==> config.mk <==
export PLATFORM = ihp-sg13g2
export DESIGN_NAME = decoder3x8_strobe
export DESIGN_NICKNAME = d
export VERILOG_FILES = /design/src/rtl/decoder3x8_pkg.sv /design/src/rtl/onehot_dec3x8.sv /design/src/rtl/decoder3x8_strobe.sv
export SDC_FILE = /design/constraint.sdc
export NUM_CORES = 1
export LEC_CHECK = 0
export BUFFER_PORTS_ARGS = -buffer_cell sg13g2_buf_2
export CORE_MARGIN = 22
export CORE_UTILIZATION = 47
export CTS_BUF_LIST = sg13g2_buf_8
export DETAILED_ROUTE_END_ITERATION = 7
export PLACE_DENSITY = 0.82
export SYNTH_ARGS = -nofsm -noshare
export SYNTH_HDL_FRONTEND = slang
export SYNTH_SLANG_ARGS = --single-unit
==> constraint.sdc <==
create_clock -name clk -period 1.14 [get_ports clk]
set_input_delay 0.228 -clock clk [delete_from_list [all_inputs] [get_ports clk]]
set_output_delay 0.228 -clock clk [all_outputs]
set_load 0.005 [all_outputs]
==> src/rtl/decoder3x8_pkg.sv <==
// Shared types and widths for the 3-to-8 strobe decoder.
package decoder3x8_pkg;

    localparam int CNT_W    = 5;
    localparam int ONEHOT_W = 8;

    typedef enum logic [1:0] {
        IDLE  = 2'd0,
        DRIVE = 2'd1,
        GAP   = 2'd2
    } state_t;

endpackage

==> src/rtl/onehot_dec3x8.sv <==
// Pure combinational 3-bit binary to 8-bit one-hot decoder.
module onehot_dec3x8
    import decoder3x8_pkg::*;
(
    input  logic [2:0]          code,
    output logic [ONEHOT_W-1:0] onehot
);

    // Set exactly the bit selected by the code.
    always_comb begin
        // NOTE: assigning a default first means every path writes onehot, so no latch is inferred.
        onehot       = '0;
        onehot[code] = 1'b1;
    end

endmodule

==> src/rtl/decoder3x8_strobe.sv <==
// Accepts a 3-bit code over valid/ready and drives its one-hot line as a
// timed strobe: PULSE_LEN cycles of one-hot, then GAP_LEN cycles of zero.
module decoder3x8_strobe
    import decoder3x8_pkg::*;
#(
    parameter int PULSE_LEN  = 4,
    parameter int GAP_LEN    = 1,
    parameter bit ACTIVE_LOW = 1'b0
) (
    input  logic                clk,
    input  logic                rst_n,
    input  logic                in_en,
    input  logic                in_valid,
    output logic                in_ready,
    input  logic [2:0]          in_code,
    output logic [ONEHOT_W-1:0] data_out,
    output logic [2:0]          out_code,
    output logic                busy,
    output logic [7:0]          strobe_cnt
);

    generate
        if (PULSE_LEN < 1 || PULSE_LEN > 16) begin : g_bad_pulse_len
            $error("decoder3x8_strobe: PULSE_LEN must be in 1..16");
        end
        if (GAP_LEN < 0 || GAP_LEN > 16) begin : g_bad_gap_len
            $error("decoder3x8_strobe: GAP_LEN must be in 0..16");
        end
    endgenerate

    // Counter reload values; the counter runs down to zero inclusive.
    localparam logic [CNT_W-1:0] PULSE_RELOAD = CNT_W'(PULSE_LEN - 1);
    localparam logic [CNT_W-1:0] GAP_RELOAD   = CNT_W'((GAP_LEN > 0) ? GAP_LEN - 1 : 0);
    localparam bit               NO_GAP       = (GAP_LEN == 0);

    state_t                state_q, state_d;
    logic [CNT_W-1:0]      cnt_q, cnt_d;
    logic [ONEHOT_W-1:0]   onehot_q, onehot_d;
    logic [ONEHOT_W-1:0]   dec_onehot;
    logic [2:0]            code_d;
    logic                  cnt_zero;
    logic                  accept;
    logic                  strobe_done;

    onehot_dec3x8 u_dec (
        .code   (in_code),
        .onehot (dec_onehot)
    );

    assign cnt_zero = (cnt_q == '0);

    // Ready depends only on registered state and in_en, never on in_valid.
    assign in_ready = in_en && ((state_q == IDLE)
                             || (state_q == GAP   && cnt_zero)
                             || (state_q == DRIVE && cnt_zero && NO_GAP));

    assign accept = in_valid && in_ready;

    // Polarity is a constant, so data_out stays a registered value.
    assign data_out = ACTIVE_LOW ? ~onehot_q : onehot_q;

    // Next-state, counter and strobe register contents.
    always_comb begin
        state_d     = state_q;
        cnt_d       = cnt_q;
        onehot_d    = onehot_q;
        code_d      = out_code;
        strobe_done = 1'b0;

        case (state_q)
            IDLE: begin
                onehot_d = '0;
            end
            DRIVE: begin
                if (cnt_zero) begin
                    strobe_done = 1'b1;
                    onehot_d    = '0;
                    if (NO_GAP) begin
                        state_d = IDLE;
                    end else begin
                        state_d = GAP;
                        cnt_d   = GAP_RELOAD;
                    end
                end else begin
                    cnt_d = cnt_q - 1'b1;
                end
            end
            GAP: begin
                if (cnt_zero) begin
                    state_d = IDLE;
                end else begin
                    cnt_d = cnt_q - 1'b1;
                end
            end
            default: begin
                state_d  = IDLE;
                cnt_d    = '0;
                onehot_d = '0;
            end
        endcase

        // Accept is only possible in IDLE or on the final DRIVE/GAP cycle,
        // so a new strobe overrides whatever the state would do next. Loading
        // straight from the decoder keeps back-to-back strobes glitch-free.
        if (accept) begin
            state_d  = DRIVE;
            cnt_d    = PULSE_RELOAD;
            onehot_d = dec_onehot;
            code_d   = in_code;
        end
    end

    // State, counter and output registers.
    always_ff @(posedge clk or negedge rst_n) begin
        if (!rst_n) begin
            state_q    <= IDLE;
            cnt_q      <= '0;
            onehot_q   <= '0;
            out_code   <= '0;
            busy       <= 1'b0;
            strobe_cnt <= '0;
        end else begin
            // NOTE: non-blocking assignments so every register samples pre-edge values.
            state_q  <= state_d;
            cnt_q    <= cnt_d;
            onehot_q <= onehot_d;
            out_code <= code_d;
            busy     <= (state_d != IDLE);
            if (strobe_done) begin
                strobe_cnt <= strobe_cnt + 8'd1;
            end
        end
    end

endmodule

==> ihp-sg13g2_excerpts/config.mk <==
# From ihp-sg13g2/config.mk (excerpt)
# A value set with ?= is a default, which the design's own settings replace.
export DONT_USE_CELLS += \
sg13g2_lgcp_1 \
sg13g2_sighold \
sg13g2_slgcp_1 \
sg13g2_dfrbp_2
export CORE_MARGIN ?= 17.5
export PLACE_DENSITY ?= 0.65
export MIN_ROUTING_LAYER    ?= Metal2
export MAX_ROUTING_LAYER    ?= Metal5
==> ihp-sg13g2_excerpts/tech.lef <==
# From ihp-sg13g2/lef/sg13g2_tech.lef (excerpt)
LAYER Metal2
  TYPE ROUTING ;
  DIRECTION VERTICAL ;
  PITCH 0.48 ;
  WIDTH 0.20 ;
END Metal2
LAYER Metal3
  TYPE ROUTING ;
  DIRECTION HORIZONTAL ;
  PITCH 0.42 ;
  WIDTH 0.20 ;
END Metal3
LAYER Metal4
  TYPE ROUTING ;
  DIRECTION VERTICAL ;
  PITCH 0.48 ;
  WIDTH 0.20 ;
END Metal4
LAYER Metal5
  TYPE ROUTING ;
  DIRECTION HORIZONTAL ;
  PITCH 0.42 ;
  WIDTH 0.20 ;
END Metal5
# From ihp-sg13g2/lef/sg13g2_stdcell.lef (excerpt)
SITE CoreSite
  CLASS CORE ;
  SIZE 0.48 BY 3.78 ;
END CoreSite
==> ihp-sg13g2_excerpts/setRC.tcl <==
# From ihp-sg13g2/setRC.tcl (excerpt)
# kohm/um and pF/um, for estimates until the routed wires are extracted.
set_layer_rc -layer Metal2 -resistance 2.53519E-03 -capacitance 1.69121E-04
set_layer_rc -layer Metal3 -resistance 1.54329E-03 -capacitance 1.82832E-04
set_layer_rc -layer Metal4 -resistance 6.31424E-04 -capacitance 1.66454E-04
set_layer_rc -layer Metal5 -resistance 6.84051E-04 -capacitance 8.57431E-05
set_wire_rc -signal -resistance 2.07259E-03 -capacitance 1.73072E-04
set_wire_rc -clock -resistance 2.48603E-03 -capacitance 1.44812E-04
==> ihp-sg13g2_excerpts/cells.lib <==
/* Parts of the Liberty data used for synthesis and timing (excerpt, values as in the source). It
   holds, for a selection of cell families, the type with the most total area after synthesis. Some
   cells of the worst setup path after synthesis are included. Delay tables are given for some arcs
   of that path, cut to the rows and columns near its slews and loads. Where several tables fit an
   arc's edges, the slowest sets its delay; tables that set no delay on this path are left out.
   Further tables are examples, with their first few index points only. Other cells, attributes and
   tables are omitted. */
/* ihp-sg13g2/lib/sg13g2_stdcell_typ_1p20V_25C.lib */
library (sg13g2_stdcell_typ_1p20V_25C) {
  delay_model : table_lookup;
  capacitive_load_unit (1,pf);
  leakage_power_unit : "1pW";
  time_unit : "1ns";
  voltage_unit : "1V";
  input_threshold_pct_fall : 50;
  input_threshold_pct_rise : 50;
  nom_temperature : 25;
  nom_voltage : 1.2;
  output_threshold_pct_fall : 50;
  output_threshold_pct_rise : 50;
  slew_lower_threshold_pct_fall : 20;
  slew_lower_threshold_pct_rise : 20;
  slew_upper_threshold_pct_fall : 80;
  slew_upper_threshold_pct_rise : 80;
  operating_conditions (sg13g2_stdcell_typ_1p20V_25C) {
    process : 1;
    temperature : 25;
    voltage : 1.2;
  }
  power_lut_template (POWER_7x7ds1) {
    variable_1 : input_transition_time;
    variable_2 : total_output_net_capacitance;
  }
  lu_table_template (TIMING_DELAY_7x7ds1) {
    variable_1 : input_net_transition;
    variable_2 : total_output_net_capacitance;
  }
  power_lut_template (passive_POWER_7x1ds1) {
    variable_1 : input_transition_time;
  }
  cell (sg13g2_a21o_1) {
    area : 12.7008;
    cell_leakage_power : 158.296;
    pin (X) {
      direction : "output";
      function : "((A1*A2)+B1)";
      max_capacitance : 0.3;
      internal_power () {
        related_pin : "B1";
        rise_power (POWER_7x7ds1) {
          index_1 ("0.0186, 0.0966");
          index_2 ("0.001, 0.0234, 0.039");
          values ( \
            "0.0061412, 0.0065501, 0.00655151", \
            "0.00579136, 0.00613839, 0.00627015" \
          );
        }
      }
    }
    pin (A1) {
      direction : "input";
      capacitance : 0.00271758;
    }
    pin (A2) {
      direction : "input";
      capacitance : 0.00280734;
    }
    pin (B1) {
      direction : "input";
      capacitance : 0.00263163;
    }
  }
  cell (sg13g2_buf_16) {
    area : 45.36;
    pin (X) {
      direction : "output";
      function : "A";
      max_capacitance : 4.8;
      timing () {
        related_pin : "A";
        timing_sense : positive_unate;
        timing_type : combinational;
        cell_rise (TIMING_DELAY_7x7ds1) {
          index_1 ("0.0186, 0.0966, 0.174");
          index_2 ("0.001, 0.3744, 0.624");
          values ( \
            "0.0559696, 0.129942, 0.174003", \
            "0.09361, 0.168776, 0.212744", \
            "0.118026, 0.195208, 0.238981" \
          );
        }
      }
    }
    pin (A) {
      direction : "input";
      capacitance : 0.0170499;
    }
  }
  cell (sg13g2_dfrbpq_1) {
    area : 48.9888;
    cell_leakage_power : 510.516;
    pin (Q) {
      direction : "output";
      function : "IQ";
      max_capacitance : 0.3;
      timing () {
        related_pin : "CLK";
        timing_sense : non_unate;
        timing_type : rising_edge;
        cell_rise (TIMING_DELAY_7x7ds1) {
          index_1 ("0.0186, 0.0966");
          index_2 ("0.001, 0.0234, 0.039");
          values ( \
            "0.156312, 0.221556, 0.264872", \
            "0.193883, 0.259702, 0.303134" \
          );
        }
      }
    }
    pin (CLK) {
      direction : "input";
      capacitance : 0.00276968;
      internal_power () {
        rise_power (passive_POWER_7x1ds1) {
          index_1 ("0.0186, 0.0966, 0.174");
          values ( \
            "0.0110468, 0.0106605, 0.0106869" \
          );
        }
      }
    }
    pin (D) {
      direction : "input";
      capacitance : 0.00141962;
    }
    pin (RESET_B) {
      direction : "input";
      capacitance : 0.00508666;
    }
    ff (IQ,IQN) {
      clear : "RESET_B'";
      clocked_on : "CLK";
      next_state : "D";
    }
  }
  cell (sg13g2_mux2_1) {
    area : 18.144;
    cell_leakage_power : 246.339;
    pin (X) {
      direction : "output";
      function : "(!S*A0)+(S*A1)";
      max_capacitance : 0.3;
    }
    pin (A0) {
      direction : "input";
      capacitance : 0.00278055;
    }
    pin (A1) {
      direction : "input";
      capacitance : 0.00288461;
    }
    pin (S) {
      direction : "input";
      capacitance : 0.00505031;
    }
  }
  cell (sg13g2_nand3_1) {
    area : 9.072;
    pin (Y) {
      direction : "output";
      function : "!(A*B*C)";
      max_capacitance : 0.3;
      timing () {
        related_pin : "C";
        timing_sense : negative_unate;
        timing_type : combinational;
        cell_fall (TIMING_DELAY_7x7ds1) {
          index_1 ("0.0186, 0.0966, 0.174");
          index_2 ("0.001, 0.0234");
          values ( \
            "0.0571511, 0.192513", \
            "0.0828929, 0.223763", \
            "0.099889, 0.250183" \
          );
        }
      }
    }
    pin (A) {
      direction : "input";
      capacitance : 0.00287977;
    }
    pin (B) {
      direction : "input";
      capacitance : 0.00300949;
    }
    pin (C) {
      direction : "input";
      capacitance : 0.00297917;
    }
  }
  cell (sg13g2_nor2b_2) {
    area : 12.7008;
    pin (Y) {
      direction : "output";
      function : "!(A+!B_N)";
      max_capacitance : 0.6;
      timing () {
        related_pin : "B_N";
        timing_sense : positive_unate;
        timing_type : combinational;
        cell_rise (TIMING_DELAY_7x7ds1) {
          index_1 ("0.0186, 0.0966, 0.174");
          index_2 ("0.001, 0.0468");
          values ( \
            "0.0785573, 0.213982", \
            "0.116584, 0.252127", \
            "0.14183, 0.278166" \
          );
        }
      }
    }
    pin (A) {
      direction : "input";
      capacitance : 0.00567165;
    }
    pin (B_N) {
      direction : "input";
      capacitance : 0.00268047;
    }
  }
  cell (sg13g2_nor3_1) {
    area : 9.072;
    cell_leakage_power : 95.0841;
    pin (Y) {
      direction : "output";
      function : "!(A+B+C)";
      max_capacitance : 0.3;
    }
    pin (A) {
      direction : "input";
      capacitance : 0.00301098;
    }
    pin (B) {
      direction : "input";
      capacitance : 0.00302226;
    }
    pin (C) {
      direction : "input";
      capacitance : 0.00289876;
    }
  }
  cell (sg13g2_nor4_2) {
    area : 21.7728;
    pin (Y) {
      direction : "output";
      function : "!(A+B+C+D)";
      max_capacitance : 0.6;
      timing () {
        related_pin : "C";
        timing_sense : negative_unate;
        timing_type : combinational;
        cell_rise (TIMING_DELAY_7x7ds1) {
          index_1 ("0.0186, 0.0966, 0.174");
          index_2 ("0.001, 0.0468");
          values ( \
            "0.0914896, 0.366506", \
            "0.115165, 0.392629", \
            "0.13108, 0.416917" \
          );
        }
      }
    }
    pin (A) {
      direction : "input";
      capacitance : 0.00575888;
    }
    pin (B) {
      direction : "input";
      capacitance : 0.00571716;
    }
    pin (C) {
      direction : "input";
      capacitance : 0.00567206;
    }
    pin (D) {
      direction : "input";
      capacitance : 0.00553397;
    }
  }
  cell (sg13g2_xor2_1) {
    area : 14.5152;
    pin (X) {
      direction : "output";
      function : "(A^B)";
      max_capacitance : 0.3;
      timing () {
        related_pin : "B";
        timing_sense : positive_unate;
        timing_type : combinational;
        when : "!A";
        cell_rise (TIMING_DELAY_7x7ds1) {
          index_1 ("0.0966, 0.174");
          index_2 ("0.001, 0.0234, 0.039");
          values ( \
            "0.106176, 0.236836, 0.326459", \
            "0.127468, 0.258204, 0.347816" \
          );
        }
      }
    }
    pin (A) {
      direction : "input";
      capacitance : 0.00574527;
    }
    pin (B) {
      direction : "input";
      capacitance : 0.00513561;
    }
  }
}
Word level (Yosys, flattened, before mapping)
Index checks and enable logic that the tools add are counted.
{ "totals": {"register_bits": 27, "inputBits": 7, "word_cells": 41} }
{ "op_classes": {"n_addsub": 2, "n_lt_le_gt_ge": 2, "n_eq_ne": 6, "mux": 15, "n_reduce_logical": 10} }
{ "op_table": {"columns": ["op", "count"], "rows": [
  ["$mux W8", 2],
  ["$pmux W8 S2", 1],
  ["$mux W5", 3],
  ["$pmux W5 S3", 1],
  ["$add A8 B1 Y8 const B", 1],
  ["$mux W2", 3],
  ["$ne A3 B3 Y1 const B", 2],
  ["$pmux W2 S3", 1],
  ["$logic_not A5 Y1", 1],
  ["$sub A5 B1 Y5 const B", 1],
  ["$logic_and A1 B1 Y1", 4],
  ["$lt A3 B4 Y1 const B", 1],
  ["$ne A2 B2 Y1 const B", 2],
  ["$reduce_and A2 Y1", 2],
  ["$demux W1 S3", 1],
  ["$ge A3 B1 Y1 const B", 1],
  ["$mux W1", 3],
  ["$eq A2 B1 Y1 const B", 1],
  ["$eq A2 B2 Y1 const B", 1],
  ["$logic_not A2 Y1", 1],
  ["$reduce_bool A2 Y1", 1],
  ["$logic_or A1 B1 Y1", 1]
]} }

Logic depth before layout (Yosys ltp)
{ "depth": {"word_depth": 7, "ltp_mapped": 5, "mapped_depth_nobuf": 4} }

Modules after synthesis
From an unflattened synthesis, not the netlist that was laid out.
{ "unflattened": {"cells_unflattened": 150, "hier_area_um2": 2514.3} }
{ "by_module_without_submodules": {"columns": ["mod", "n_inst", "cells_each", "area_each_um2", "seq_area_each_um2"], "rows": [
  ["decoder3x8_strobe", 1, 138, 2412.7, 1322.7],
  ["onehot_dec3x8", 1, 12, 101.6, 0.0]
]} }

Worst setup path before layout
No wires, ideal clock.
{ "synth_path": {"path_type": "reg-to-reg", "start": "register state_q[0]", "end": "register strobe_cnt[7]", "setup_time_ps": 123, "arrival_time_ps": 860, "required_ps": 1017, "path_slack_ps": 157, "stages_incl_launch_ff": 6, "n_path_buf": 1, "synth_period_minus_slack_ps": 983, "cell_sequence": "dfrbpq_1 -> buf_16 -> nor2b_2 -> nand3_1 -> nor4_2 -> xor2_1"} }
{ "synth_via": {"elab_chain_cells": 2} }
{ "synth_lines": {"columns": ["element", "line_no", "text"], "rows": [
  ["from (decl)", "decoder3x8_strobe.sv:36", "state_t state_q, state_d;"],
  ["from (signal assigned)", "decoder3x8_strobe.sv:124", "state_q <= state_d;"],
  ["$eq A2 B1 Y1", "decoder3x8_strobe.sv:70", "case (state_q)"],
  ["$mux W1", "decoder3x8_strobe.sv:70", null],
  ["to (signal assigned)", "decoder3x8_strobe.sv:130", "strobe_cnt <= strobe_cnt + 8'd1;"],
  ["to (decl)", "decoder3x8_strobe.sv:19", "output logic [7:0] strobe_cnt"]
]} }
Every way passes these cells.
A chain may end at the register's enable or synchronous reset.

Final worst setup path
{ "layout_path": {"start": "register cnt_q[1]", "end": "output port in_ready"} }
{ "layout_via": {"elab_chain_cells": 4} }
{ "layout_lines": {"columns": ["element", "line_no", "text"], "rows": [
  ["from (decl)", "decoder3x8_strobe.sv:37", "logic [CNT_W-1:0] cnt_q, cnt_d;"],
  ["from (signal assigned)", "decoder3x8_strobe.sv:125", "cnt_q <= cnt_d;"],
  ["$logic_not A5 Y1", "decoder3x8_strobe.sv:50", "assign cnt_zero = (cnt_q == '0);"],
  ["$logic_and A1 B1 Y1", "decoder3x8_strobe.sv:54", "|| (state_q == GAP && cnt_zero)"],
  ["$logic_or A1 B1 Y1", "decoder3x8_strobe.sv:54", null],
  ["$logic_and A1 B1 Y1", "decoder3x8_strobe.sv:53", "assign in_ready = in_en && ((state_q == IDLE)"],
  ["to (decl)", "decoder3x8_strobe.sv:14", "output logic in_ready,"]
]} }
Every way passes these cells.

Use of the excerpt's cells after synthesis
{ "synth_cell_usage": {"columns": ["lib_cell", "count", "area_um2"], "rows": [
  ["dfrbpq_1", 27, 1322.7],
  ["a21o_1", 9, 114.3],
  ["mux2_1", 6, 108.9],
  ["nor3_1", 10, 90.7],
  ["xor2_1", 4, 58.1],
  ["nand3_1", 6, 54.4],
  ["buf_16", 1, 45.4],
  ["nor4_2", 2, 43.5],
  ["nor2b_2", 1, 12.7],
  ["types not in the excerpt (23)", 59, 575.1],
  ["all cells", 125, 2425.7]
]} }

Worst setup path after synthesis, arc by arc
No wires, ideal clock.
{ "synth_path_start": {"path_type": "reg-to-reg", "launch_clk_at_ns": 0.0000} }
{ "synth_path_arcs": {"columns": ["lib_cell", "arc", "edges", "input_transition_ns", "output_load_pF", "cell_delay_ns", "t_out_ns"], "rows": [
  ["dfrbpq_1", "CLK -> Q", "rise -> rise", 0.0000, 0.0173, 0.1948, 0.1948],
  ["buf_16", "A -> X", "rise -> rise", 0.0798, 0.0341, 0.0922, 0.2870],
  ["nor2b_2", "B_N -> Y", "rise -> rise", 0.0252, 0.0152, 0.1237, 0.4107],
  ["nand3_1", "C -> Y", "rise -> fall", 0.0905, 0.0167, 0.1791, 0.5898],
  ["nor4_2", "C -> Y", "fall -> rise", 0.1631, 0.0052, 0.1550, 0.7448],
  ["xor2_1", "B -> X", "rise -> rise", 0.1198, 0.0014, 0.1149, 0.8598]
]} }
{ "synth_capture": {"arrival_time_ns": 0.8598, "required_ns": 1.0169, "path_slack_ns": 0.1572} }

==> flow_metrics.py <==
metrics = {
    "outcome": {
        "run_status": "finished clean",
    },
    "sta": {
        "tightestPinTransition_ps": 236,
        "setup_viol": 0,
        "slew_violations": 0,
        "final_clock_period_utilization_by_the_worst_path": 0.945,
        "timing.final.hold_violations": 0,
        "fanout_violations": 0,
        "final.setup.worst_slack_ps": 62.2,
        "rsz0062_at_grt": "false",
        "totalNegativeSetupSlack_ps": 0,
        "max_freq_ghz": 0.928,
        "post-route-min-period_ps": 1080,
        "max_slew_margin": 0.906,
        "worst_skew_ps": 1.89,
    },
    "finish": {
        "nFillCells": 256,
        "layout-drive-gt1-share": 0.254,
        "antenna_cells_inserted": 0,
        "design_area_mm2": 0.00284,
        "multi_input_area_mm2": 0.00102,
        "layout-area-overhead-vs-synth_pct": 17.0,
        "num-nets-final": 177,
        "final-seq-area_mm2": 0.00132,
    },
    "die": {
        "chipWidth_um": 116,
        "num_rows": 18,
        "taps": 0,
        "placeableCoreArea_mm2": 0.00487,
        "dieArea_mm2": 0.0134,
        "initial_core_util": 0.499,
        "top_level_ports": 28,
        "die_height_um": 116,
    },
    "placement": {
        "dpl.hpwl_um": 3400,
        "globalplace.congestion": 0.534,
        "dpl_cell_area_mm2": 0.00268,
        "numPortBuffers": 27,
        "dpl_worst_slack_ps": 37.4,
    },
    "logic_synthesis": {
        "yosys.cell_types.count": 32,
        "postSynthNetCount": 132,
        "ys_warns": 1,
        "largest_cells_by_area_after_synthesis": "dfrbpq_1 (55%), a21o_1 (4.7%), mux2_1 (4.5%)",
        "most_instantiated_flip_flop_cell_in_the_synthesis_netlist": "dfrbpq_1",
        "synth_top_cell_area_share": 0.545,
        "ys_ff_latch": 27,
        "synth.avg_cell_area_um2": 19.4,
        "synth.largest_area_cell": "dfrbpq_1",
        "synth_common_cells": "dfrbpq_1 (27), nor3_1 (10), a21o_1 (9), o21ai_1 (8), nand2_1 (7)",
        "post-synth-top-count-cell": "dfrbpq_1",
        "netlist_area_mm2": 0.00243,
        "syn_inst": 125,
        "ys_seq_area_frac": 0.545,
    },
    "cts": {
        "cts_tree": "done",
        "clock_tree.htree_level_count": 2,
        "ctsRootBufferMaster": "buf_8",
        "clk_latency_ps": 140,
        "clock_buffer_depth": 2,
        "cts-buffers-inserted": 5,
        "numClockSinks": 27,
        "path_clk_slew_ps": 30,
        "post_cts.resized_instances": 0,
    },
    "setup_path": {
        "path_cells": "nor3_2 > a21oi_2 > nor3_1 > buf_2",
        "critPathArrivalTime_ps": 850,
        "critical-path-slowest-cell": "dfrbpq_1",
        "critical_path.n_buffers_inverters": 1,
        "cp-end-kind": "primary output",
        "worst_path_dominant_cell_family": "simple AND/OR/NAND/NOR gates",
        "cp.required_ps": 910,
        "crit_fanout": 6,
        "worstSetupStartpointType": "flip-flop",
        "critPathKind": "reg -> out",
        "cp_slowest_stage_delay_ps": 220,
    },
    "grt": {
        "antenna_violations_before_repair": 0,
        "grt_remaining_overflow": 0,
        "first_pass_grt_wire_length_um": 6950,
        "grt_max_degree": 9,
        "gr-usage-all-layers": 0.0460,
        "first_global_vias": 1082,
    },
    "routing": {
        "routed_wire_per_std_cell_um": 25.7,
        "dr.pass1.iters": 4,
        "number_of_drc_markers_in_iteration_0": 76,
        "vias": 1029,
        "drc": 0,
        "final_antenna_net_count": 0,
        "finalWirelength_um": 4340,
        "detail_route.vias_per_cell": 6.09,
    },
    "power": {
        "p_leak_nw": 144,
        "vdd.ir_drop.worst_mv": 9.64,
        "powerDensity_mw_per_mm2": 1080,
        "total_design_power_w": 0.00308,
    },
    "run": {
        "maxCapViolCount": 0,
    },
    "hold_path": {
        "timing.hold.worst.class": "reg -> reg",
    },
}
[through the flow]
| step | cells | hold slack, ps | utilization |
|---|---|---|---|
| CTS | 166 | 278 | 0.579 |
| floorplan | 125 | 263 | - |
| finish | 169 | 273 | 0.583 |
| global placement | 158 | 266 | 0.550 |
| detailed placement | 158 | 266 | 0.550 |
| global route | 169 | 280 | 0.583 |
[worst reg2reg max path: stages, from the launching register on]
cell      delay, ps
dfrbpq_1        250
nor2b_2         130
nand3_1         250
nor4_2          190
xor2_1          130
[per-layer routing]
layer	vias up	GRT usage	routed length [µm]
Metal1	549	-	-
Metal2	467	0.115	2180
Metal3	13	0.0739	2040
Metal4	0	0	108
Metal5	-	0	0
[power breakdown]
group	total (W)	internal [W]	switching (W)
Combinational	0.000810	0.000378	0.000432
Sequential	0.00173	0.00160	0.000124
Clock	0.000540	0.000326	0.000214
[area by class of cell]
class,count,area share
clock buffer,5,0.0416
clock inverter,1,0.00192
inverter,6,0.0121
multi-input combinational,90,0.358
sequential,27,0.466
timing repair buffer,40,0.120
[registers in the layout, summed over array words and instances (netlist names)]
name,count
busy,1
cnt_q,5
data_out,8
out_code,3
state_q,2
strobe_cnt,8
[path summary, 6_finish.rpt]
check | from | endpoint | slack (ps) | cells after the start
worst min-delay path | strobe_cnt[7] | strobe_cnt[7] | 270 | 1
min in group asynchronous | rst_n | state_q[1] | 300 | 1
worst max register to register | state_q[1] | strobe_cnt[7] | 70 | 4
worst max-delay path | cnt_q[1] | in_ready | 60 | 4
worst min register to register | strobe_cnt[7] | strobe_cnt[7] | 270 | 1
max in group asynchronous | rst_n | cnt_q[4] | 550 | 2
[repair_timing]
action                                  4_1_cts  5_1_grt
endpoints found under the setup margin        1        5
pin swaps                                     1        3
hold buffers                                  0        0
setup buffers                                 2        3
hold endpoints to repair                      0        0
[logic make-up (layout without fill, tap and decap cells)]
logic type	count (synthesis)	in the layout	synth area share
mux	6	6	0.0449
buf+inv	8	52	0.0359
simple gates	54	54	0.224
xor+xnor	9	9	0.0539
flops	27	27	0.545
compound gates	21	21	0.0964
[cells in the final DEF, fill, tap and decap left out, drive strengths merged, types with 6 or more instances in the layout]
master / n
buf: 45
dfrbpq: 27
nor3: 12
a21o: 9
o21ai: 8
nand2: 8
inv: 7
nor2: 7
mux2: 6
nand3: 6
Note: power is estimated with default switching activity, not from simulation.
